==> config.mk <==
export PLATFORM = asap7
export DESIGN_NAME = serial_subtractor_flat
export DESIGN_NICKNAME = d
export VERILOG_FILES = /design/src/rtl/serial_subtractor_pkg.sv /design/src/rtl/serial_subtractor_if.sv /design/src/rtl/serial_subtractor_fsub_cell.sv /design/src/rtl/serial_subtractor.sv /design/src/flat_wrapper.sv
export SDC_FILE = /design/constraint.sdc
export NUM_CORES = 1
export LEC_CHECK = 0
export ABC_AREA = 0
export ABC_CLOCK_PERIOD_IN_PS = 545
export BUFFER_PORTS_ARGS = -buffer_cell BUFx4_ASAP7_75t_R
export CELL_PAD_IN_SITES_DETAIL_PLACEMENT = 0
export CELL_PAD_IN_SITES_GLOBAL_PLACEMENT = 2
export CORE_MARGIN = 1
export CORE_UTILIZATION = 41
export CORNER = TC
export DETAILED_ROUTE_END_ITERATION = 7
export GPL_TIMING_DRIVEN = 0
export PLACE_DENSITY_LB_ADDON = 0.3
export SLEW_MARGIN = 20
export SYNTH_ARGS = -nofsm -noshare
export SYNTH_HDL_FRONTEND = slang
export SYNTH_SLANG_ARGS = --single-unit
==> constraint.sdc <==
# times in ps, capacitances in fF
create_clock -name clk -period 545 [get_ports clk]
set_input_delay 27.25 -clock clk [delete_from_list [all_inputs] [get_ports clk]]
set_output_delay 27.25 -clock clk [all_outputs]
set_load 2 [all_outputs]
==> src/rtl/serial_subtractor_pkg.sv <==
// ============================================================================
// Module : sersub_pkg
// Brief  : Shared types and helpers for the serial subtractor block.
//          - state_t    : FSM state encoding (IDLE/RUN/DONE)
//          - calc_steps : number of clock steps for a WIDTH-bit subtract
// Rev    : 1.0 - initial release
// ============================================================================
`default_nettype none

package sersub_pkg;

    typedef enum logic [1:0] {
        IDLE = 2'd0,
        RUN  = 2'd1,
        DONE = 2'd2
    } state_t;

    function automatic int calc_steps(input int width, input int bpc);
        return width / bpc;
    endfunction

endpackage

`default_nettype wire

==> src/rtl/serial_subtractor_if.sv <==
// ============================================================================
// Module : serial_subtractor_if
// Brief  : Handshake/data bundle for serial_subtractor.
//          Input side : in_valid, in_ready, a, b, bin
//          Output side: out_valid, out_ready, diff, bout, busy
//          Optional   : ovf (only when SERIAL_SUBTRACTOR_OVF_EN is defined)
//          master = operand producer / result consumer, slave = subtractor.
// Rev    : 1.0 - initial release
// ============================================================================
`default_nettype none

interface serial_subtractor_if #(
    parameter int WIDTH = 8
);
    logic             in_valid;
    logic             in_ready;
    logic [WIDTH-1:0] a;
    logic [WIDTH-1:0] b;
    logic             bin;
    logic             out_valid;
    logic             out_ready;
    logic [WIDTH-1:0] diff;
    logic             bout;
    logic             busy;
`ifdef SERIAL_SUBTRACTOR_OVF_EN
    logic             ovf;

    modport master (
        output in_valid, a, b, bin, out_ready,
        input  in_ready, out_valid, diff, bout, busy, ovf
    );

    modport slave (
        input  in_valid, a, b, bin, out_ready,
        output in_ready, out_valid, diff, bout, busy, ovf
    );
`else
    modport master (
        output in_valid, a, b, bin, out_ready,
        input  in_ready, out_valid, diff, bout, busy
    );

    modport slave (
        input  in_valid, a, b, bin, out_ready,
        output in_ready, out_valid, diff, bout, busy
    );
`endif
endinterface

`default_nettype wire

==> src/rtl/serial_subtractor_fsub_cell.sv <==
// ============================================================================
// Module : fsub_cell
// Brief  : Purely combinational 1-bit full subtractor: d = a - b - bin.
//          Ports: a, b, bin (in) ; d, bout (out)
// Rev    : 1.0 - initial release
// ============================================================================
`default_nettype none

module fsub_cell (
    input  logic a,
    input  logic b,
    input  logic bin,
    output logic d,
    output logic bout
);

    assign d    = a ^ b ^ bin;
    // Borrow when b > a, or when a == b and a borrow comes in.
    assign bout = (~a & b) | (~(a ^ b) & bin);

endmodule

`default_nettype wire

==> src/rtl/serial_subtractor.sv <==
// ============================================================================
// Module : serial_subtractor
// Brief  : Multi-cycle unsigned subtractor, diff = a - b - bin over WIDTH bits,
//          BITS_PER_CYCLE bits per clock, LSB first, borrow kept in a register.
//          Ports: clk, rst_n (async, active-low), bus (serial_subtractor_if
//          slave: valid/ready in, valid/ready out, diff, bout, busy [, ovf]).
//          Optional macro SERIAL_SUBTRACTOR_OVF_EN adds signed-overflow flag ovf.
// Rev    : 1.0 - initial release
// ============================================================================
`default_nettype none

module serial_subtractor
    import sersub_pkg::*;
#(
    parameter int WIDTH          = 8,
    parameter int BITS_PER_CYCLE = 1
) (
    input  logic                clk,
    input  logic                rst_n,
    serial_subtractor_if.slave  bus
);

    generate
        if (WIDTH < 1 || BITS_PER_CYCLE < 1 || (WIDTH % BITS_PER_CYCLE) != 0) begin : g_bad_param
            $error("serial_subtractor: BITS_PER_CYCLE must divide WIDTH (WIDTH >= 1)");
        end
    endgenerate

    localparam int             STEPS     = calc_steps(WIDTH, BITS_PER_CYCLE);
    localparam int             CNT_W     = $clog2(STEPS + 1);
    localparam logic [CNT_W-1:0] LAST_STEP = CNT_W'(STEPS - 1);

    state_t                    r_state;
    state_t                    w_state_next;
    logic [WIDTH-1:0]          r_a;
    logic [WIDTH-1:0]          r_b;
    logic [WIDTH-1:0]          r_diff;
    logic                      r_borrow;
    logic                      r_bout;
    logic                      r_init;
    logic [CNT_W-1:0]          r_cnt;
    logic [BITS_PER_CYCLE-1:0] w_d;
    logic [BITS_PER_CYCLE:0]   w_bc;
    logic [WIDTH-1:0]          w_diff_next;
    logic                      w_accept;
    logic                      w_last;
    logic                      w_in_ready;
    logic                      w_out_valid;
    logic                      w_busy;
`ifdef SERIAL_SUBTRACTOR_OVF_EN
    logic                      r_a_msb;
    logic                      r_b_msb;
    logic                      r_ovf;
`endif

    // ---------------------------------------------------------------- cells
    assign w_bc[0] = r_borrow;

    generate
        for (genvar i = 0; i < BITS_PER_CYCLE; i++) begin : g_cell
            fsub_cell u_cell (
                .a    (r_a[i]),
                .b    (r_b[i]),
                .bin  (w_bc[i]),
                .d    (w_d[i]),
                .bout (w_bc[i+1])
            );
        end
    endgenerate

    // New digits enter at the MSB side, so after STEPS shifts the first
    // digit produced ends up at the LSB.
    generate
        if (STEPS == 1) begin : g_diff_single
            assign w_diff_next = w_d;
        end else begin : g_diff_shift
            assign w_diff_next = {w_d, r_diff[WIDTH-1:BITS_PER_CYCLE]};
        end
    endgenerate

    // ---------------------------------------------------------------- FSM
    // r_init holds in_ready low until the first clock after reset release.
    always_ff @(posedge clk or negedge rst_n) begin
        if (!rst_n) begin
            r_state <= IDLE;
            r_init  <= 1'b0;
        end else begin
            r_state <= w_state_next;
            r_init  <= 1'b1;
        end
    end

    always_comb begin
        w_state_next = r_state;
        w_in_ready   = 1'b0;
        w_out_valid  = 1'b0;
        w_busy       = 1'b0;
        case (r_state)
            IDLE: begin
                w_in_ready = r_init;
                if (bus.in_valid && r_init) begin
                    w_state_next = RUN;
                end
            end
            RUN: begin
                w_busy = 1'b1;
                if (r_cnt == LAST_STEP) begin
                    w_state_next = DONE;
                end
            end
            DONE: begin
                w_busy      = 1'b1;
                w_out_valid = 1'b1;
                if (bus.out_ready) begin
                    w_state_next = IDLE;
                end
            end
            default: w_state_next = IDLE;
        endcase
    end

    assign w_accept = (r_state == IDLE) && r_init && bus.in_valid;
    assign w_last   = (r_state == RUN) && (r_cnt == LAST_STEP);

    // ---------------------------------------------------------------- datapath
    always_ff @(posedge clk or negedge rst_n) begin
        if (!rst_n) begin
            r_a      <= '0;
            r_b      <= '0;
            r_diff   <= '0;
            r_borrow <= 1'b0;
            r_bout   <= 1'b0;
            r_cnt    <= '0;
`ifdef SERIAL_SUBTRACTOR_OVF_EN
            r_a_msb  <= 1'b0;
            r_b_msb  <= 1'b0;
            r_ovf    <= 1'b0;
`endif
        end else if (w_accept) begin
            r_a      <= bus.a;
            r_b      <= bus.b;
            r_borrow <= bus.bin;
            r_cnt    <= '0;
`ifdef SERIAL_SUBTRACTOR_OVF_EN
            r_a_msb  <= bus.a[WIDTH-1];
            r_b_msb  <= bus.b[WIDTH-1];
`endif
        end else if (r_state == RUN) begin
            r_a      <= r_a >> BITS_PER_CYCLE;
            r_b      <= r_b >> BITS_PER_CYCLE;
            r_diff   <= w_diff_next;
            r_borrow <= w_bc[BITS_PER_CYCLE];
            r_cnt    <= r_cnt + CNT_W'(1);
            if (w_last) begin
                r_bout <= w_bc[BITS_PER_CYCLE];
`ifdef SERIAL_SUBTRACTOR_OVF_EN
                // Operands of differing sign whose result sign differs from a.
                r_ovf  <= (r_a_msb != r_b_msb) && (w_diff_next[WIDTH-1] != r_a_msb);
`endif
            end
        end
    end

    // ---------------------------------------------------------------- outputs
    assign bus.in_ready  = w_in_ready;
    assign bus.out_valid = w_out_valid;
    assign bus.busy      = w_busy;
    assign bus.diff      = r_diff;
    assign bus.bout      = r_bout;
`ifdef SERIAL_SUBTRACTOR_OVF_EN
    assign bus.ovf       = r_ovf;
`endif

endmodule

`default_nettype wire

==> src/flat_wrapper.sv <==
// flat-port wrapper written by rule: the top's interface ports become plain ports
module serial_subtractor_flat import sersub_pkg::*;
#(
    parameter int WIDTH          = 8,
    parameter int BITS_PER_CYCLE = 1
)
  (clk, rst_n, bus_in_valid, bus_a, bus_b, bus_bin, bus_out_ready, bus_in_ready, bus_out_valid, bus_diff, bus_bout, bus_busy);
  serial_subtractor_if #(.WIDTH(WIDTH)) bus_i ();
  input  logic clk;
  input  logic rst_n;
  input wire logic [$bits(bus_i.in_valid)-1:0] bus_in_valid;
  input wire logic [$bits(bus_i.a)-1:0] bus_a;
  input wire logic [$bits(bus_i.b)-1:0] bus_b;
  input wire logic [$bits(bus_i.bin)-1:0] bus_bin;
  input wire logic [$bits(bus_i.out_ready)-1:0] bus_out_ready;
  output wire logic [$bits(bus_i.in_ready)-1:0] bus_in_ready;
  output wire logic [$bits(bus_i.out_valid)-1:0] bus_out_valid;
  output wire logic [$bits(bus_i.diff)-1:0] bus_diff;
  output wire logic [$bits(bus_i.bout)-1:0] bus_bout;
  output wire logic [$bits(bus_i.busy)-1:0] bus_busy;
  assign bus_i.in_valid = bus_in_valid;
  assign bus_i.a = bus_a;
  assign bus_i.b = bus_b;
  assign bus_i.bin = bus_bin;
  assign bus_i.out_ready = bus_out_ready;
  assign bus_in_ready = bus_i.in_ready;
  assign bus_out_valid = bus_i.out_valid;
  assign bus_diff = bus_i.diff;
  assign bus_bout = bus_i.bout;
  assign bus_busy = bus_i.busy;
  serial_subtractor #(.WIDTH(WIDTH), .BITS_PER_CYCLE(BITS_PER_CYCLE)) u_core (.clk(clk), .rst_n(rst_n), .bus(bus_i));
endmodule
=== Word-level counts from Yosys, hierarchy flattened ===
Cells that the tools add are included.
W data, S select, Z words.

* Bits in latches: 0
* Memories: 0
* Bits in read-only memories: 0
* Memory bits (writable): 0
* Input port bits: 21
* Bits in registers: 33
* Output and inout port bits: 12

* Multipliers: 0
* Add/subtract/negate cells: 1
* $lt $le $gt $ge: 0
* Bitwise gates (word level): 8
* Muxes and demuxes: 15
* Equal/unequal tests: 6
* Reduce and logical (&&, ||, !) cells: 10
* Divide/modulo/power cells: 0
* Shifts and indexed selects: 0

{| class="wikitable"
|+ Operator list
! operator !! count
|-
| $mux W8 || 4
|-
| $mux W4 || 2
|-
| $mux W2 || 3
|-
| $pmux W2 S3 || 1
|-
| $reduce_and A3 Y1 || 2
|-
| $mux W1 || 5
|-
| $add A4 B1 Y4 const B || 1
|-
| $eq A4 B3 Y1 const B || 1
|-
| $logic_and A1 B1 Y1 || 4
|-
| $ne A2 B2 Y1 const B || 2
|-
| $not A1 Y1 || 3
|-
| $and A1 B1 Y1 || 2
|-
| $eq A2 B1 Y1 const B || 1
|-
| $eq A2 B2 Y1 const B || 1
|-
| $logic_not A2 Y1 || 1
|-
| $ne A2 B1 Y1 const B || 1
|-
| $reduce_and A2 Y1 || 1
|-
| $reduce_bool A2 Y1 || 1
|-
| $reduce_or A2 Y1 || 1
|-
| $xor A1 B1 Y1 || 2
|-
| $or A1 B1 Y1 || 1
|}

=== Longest topological paths before layout ===
* Word-level depth: 6
* Depth in mapped cells: 5

=== Modules after synthesis ===
A second synthesis with hierarchy kept.

* Cell total of the unflattened synthesis: 135
* Area total of the unflattened synthesis: 22.439 um^2

{| class="wikitable"
|+ By module, submodules not included
! module !! times used !! cells each !! seq. area each (um^2) !! area each (um^2)
|-
| serial_subtractor || 1 || 132 || 12.510 || 22.089
|-
| fsub_cell || 1 || 3 || 0.000 || 0.350
|}

=== Worst setup path after synthesis ===
No wires, ideal clock.

* Path type: register to register
* Start: reg u_core.r_state[0]
* End: reg u_core.r_a[5]
* Slack: 339.0 ps
* Required time: 525.8 ps
* Period minus slack after synthesis: 206.0 ps
* Path buffers: 1
* Cell stages (with the launch flop): 6
* Arrival time: 186.7 ps
* Path through: DFFASRHQNx1 INVx2 AO21x2 NAND2x2 BUFx6f AO222x2

* Word-level cells in the longest chain between the ends: 4
* Elaborated cells on any way between the ends: 6

{| class="wikitable"
|+ Ends and longest elaborated chain
! element !! RTL line !! text
|-
| from (decl) || serial_subtractor.sv:33 || <nowiki>state_t r_state;</nowiki>
|-
| from (signal assigned) || serial_subtractor.sv:88 || <nowiki>r_state <= w_state_next;</nowiki>
|-
| $logic_not A2 Y1 || serial_subtractor.sv:122 || <nowiki>assign w_accept = (r_state == IDLE) && r_init && bus.in_valid;</nowiki>
|-
| $logic_and A1 B1 Y1 (2 in a row) || serial_subtractor.sv:122 ||
|-
| $mux W8 or $reduce_bool A2 Y1 (tied branches) || - ||
|-
| to (signal assigned) || serial_subtractor.sv:140 || <nowiki>r_a <= bus.a;</nowiki>
|-
| to (signal assigned) || serial_subtractor.sv:149 || <nowiki>r_a <= r_a >> BITS_PER_CYCLE;</nowiki>
|-
| to (decl) || serial_subtractor.sv:35 || <nowiki>logic [WIDTH-1:0] r_a;</nowiki>
|}

Several ways; a longest one is shown, not always the timed one.
A chain may end at the register's enable or synchronous reset.

=== Final worst setup path ===
* Start: reg u_core.r_state[0]
* End: out bus_busy

* Word-level cells in the longest chain between the ends: 3
* Elaborated cells on any way between the ends: 4

{| class="wikitable"
|+ Ends and longest elaborated chain
! element !! RTL line !! text
|-
| $eq A2 B2 Y1 or $eq A2 B1 Y1 (tied branches) || serial_subtractor.sv:98 || <nowiki>case (r_state)</nowiki>
|-
| $reduce_or A2 Y1 (no line) (*) || - ||
|-
| $mux W1 (*) || serial_subtractor.sv:98 ||
|-
| to (decl) || flat_wrapper.sv:20 || <nowiki>output wire logic [$bits(bus_i.busy)-1:0] bus_busy;</nowiki>
|}

Every way passes the cells marked *; elsewhere a longest branch is shown, timed or not.

==> flow_summary.ini <==
[die]
fp.dieH_um = 9.39
die_area_sq_um = 88.2
rows = 27
core_sq_um = 53.5
ios = 33
die_w_um = 9.39
initial_core_util_pct = 41.8

[timing]
finClkSkew_ps = 4.36
worstMarginPinSlew_ps = 77.6
rsz0062_at_grt = false
layout_setup_ws_ps = 255
setup_viol = 0
slew_viol_final = 0
max_freq_mhz = 3450
timing.final.crit_period_ps = 290
slew_headroom_pct = 75.8
tns_ps = 0
finalHoldViolCount = 0
post-route-period-util_pct = 53.2

[clock_tree]
clock_sinks = 33
htree_levels = 2
cts_buffers = 5
cts_resized = 0
clock-root-buffer = BUFx2
clock_latency_ps = 50
post-cts-setup-buffers = 0
clk_path_buf_depth = 2
clk_pin_slew_ps = 27
holdBufCountCts = 3
cts_tree = built

[global_route]
grt_overflow = 0
grt_pass1_vias = 1528
grt_max_degree = 34
grtUsageTotal_pct = 6.27
grt_pass1_wl_um = 690

[critical_path]
critical_path_class = flip-flop to output pin
cp-end-kind = output pin
crit_path_max_fanout = 10
startpoint_type = flip-flop
required_ps = 518
r2r_cells = 5
worstPathArrival_ps = 263

[logic_synthesis]
netlist-cell-type-count = 27
synth.yosys.seq_area_share_pct = 55.9
yosys_warnings = 1
ys_seq_elements = 33
netlist_instances = 134
synthesis.area_sq_um = 22.4
synth.avg_cell_area_sq_um = 0.167

[routing]
drtAntennaViolNets = 0
routed_wl_um = 421
drt_iter0_markers = 41
remaining_drc_errors = 0
routedWlPerCell_um = 1.59
detail_route.first_pass.iterations = 2
via_per_inst = 5.89
vias = 1554

[layout]
layout_commonest_cell = TIEHIx1
drive_gt1_share_pct = 41.4
fill_cells = 316
finalNonFillerCells = 264
layout_common_cells = 34 x TIEHIx1, 33 x DFFASRHQNx1, 32 x INVx1, 32 x BUFx4, 15 x AO222x2
stdcell_area_sq_um = 29.6
diodes = 0
seqCellArea_sq_um = 12.5
multi_input_area_sq_um = 7.17
layout.nets = 232
area_growth_pct = 32.1

[placement]
place_area_sq_um = 28.7
dpl.cell_count = 253
gp_congestion = 0.506
port_buffers = 32
dpl.hpwl_um = 305
pre_cts_slack_ps = 314

[power_and_ir_drop]
max-vdd-ir-drop_mv = 2.14
leakagePower_nw = 20.6
power.density_nw_per_um2 = 11300

[status]
status = complete, no violations

[worst_hold_path]
hold_class = input port to flip-flop
whs_path_depth = 3

[job]
drv_cap = 0
-- power breakdown --
part / switching, mW / leakage (nW) / internal [mW] / total [mW]
logic: 0.0800 / 14.5 / 0.0950 / 0.175
clock network: 0.0224 / 0.648 / 0.0173 / 0.0396
registers: 0.0138 / 5.51 / 0.106 / 0.120
total: 0.116 / 20.6 / 0.219 / 0.335
-- metrics by stage --
stage	utilization, %	power (mW)	hold slack [ps]
2_1_floorplan	-	0.258	6.09
3_3_place_gp	53.6	0.296	46.0
3_5_place_dp	53.6	0.297	45.9
4_1_cts	55.1	0.337	0.977
5_1_grt	55.3	0.347	2.47
6_report	55.3	0.335	5.01
-- final cells by class --
class	count	area share (%)
sequential	33	42.3
multi-input combinational	59	24.2
timing repair buffer	36	12.0
inverter	34	5.42
tap	54	5.32
tie	34	5.03
buffer	7	3.60
clock buffer	7	2.07
-- path summary, 6_finish.rpt --
check	slack (ps)	startpoint	to
min	5	bus_out_ready	u_core.r_state[1]
min reg2reg	70	u_core.r_a[7]	u_core.r_a[7]
min in group asynchronous	16	rst_n	u_core.r_b[7]
max in group asynchronous	502	rst_n	u_core.bus.diff[7]
max reg2reg	316	u_core.r_state[0]	u_core.r_b[3]
max	255	u_core.r_state[0]	bus_busy
-- sequential cells by signal, indices dropped and copies added, names as in the netlist --
name	count
u_core.r_init	1
u_core.bus.diff	8
u_core.r_borrow	1
u_core.r_cnt	4
u_core.r_state	2
u_core.bus.bout	1
u_core.r_b	8
u_core.r_a	8
-- logic make-up after synthesis --
| kind of cell | synth area share (%) |
|---|---|
| flip-flops | 55.9 |
| XOR/XNOR | 0.781 |
| AO/OA/AOI/OAI | 21.3 |
| buffers and inverters | 11.9 |
| other | 0.195 |
| AND/OR/NAND/NOR | 9.05 |
| adder cells (fa/ha/maj) | 0.911 |
-- synth_stat cells (all sizes together) --
| cell | n | share of area (%) |
|---|---|---|
| AO22 | 3 | 2.0 |
| NOR2 | 3 | 1.2 |
| OR4 | 2 | 0.91 |
| FA | 1 | 0.91 |
| NAND2 | 2 | 1.0 |
| DFFASRHQN | 33 | 56 |
| TIEHI | 1 | 0.20 |
| INV | 34 | 7.2 |
| OR3 | 7 | 2.7 |
| AOI21 | 1 | 0.52 |
| AO222 | 15 | 12 |
| AND3 | 3 | 1.2 |
| AND4 | 1 | 0.46 |
| AO21 | 6 | 2.5 |
| OA21 | 9 | 4.1 |
| OA211 | 1 | 0.52 |
| BUF | 7 | 4.8 |
| OR2 | 2 | 0.78 |
| AND2 | 2 | 0.78 |
| XNOR2 | 1 | 0.78 |
-- per-layer routing --
| layer | GRT usage (%) | up-vias | wire [um] |
|---|---|---|---|
| M7 | 0 | - | 0 |
| M6 | 0 | 0 | 0 |
| M5 | 2.78 | 0 | 24 |
| M4 | 2.52 | 26 | 35 |
| M3 | 11.9 | 85 | 199 |
| M2 | 13.7 | 871 | 162 |
| M1 | - | 572 | - |
-- critical path, stage by stage, from the launching register on --
cell and delay [ps]:
DFFASRHQNx1 75, INVx2 22, AND2x2 32, BUFx3 29
OR2x2 26, BUFx4 26
(Power assumes the default switching activity.)
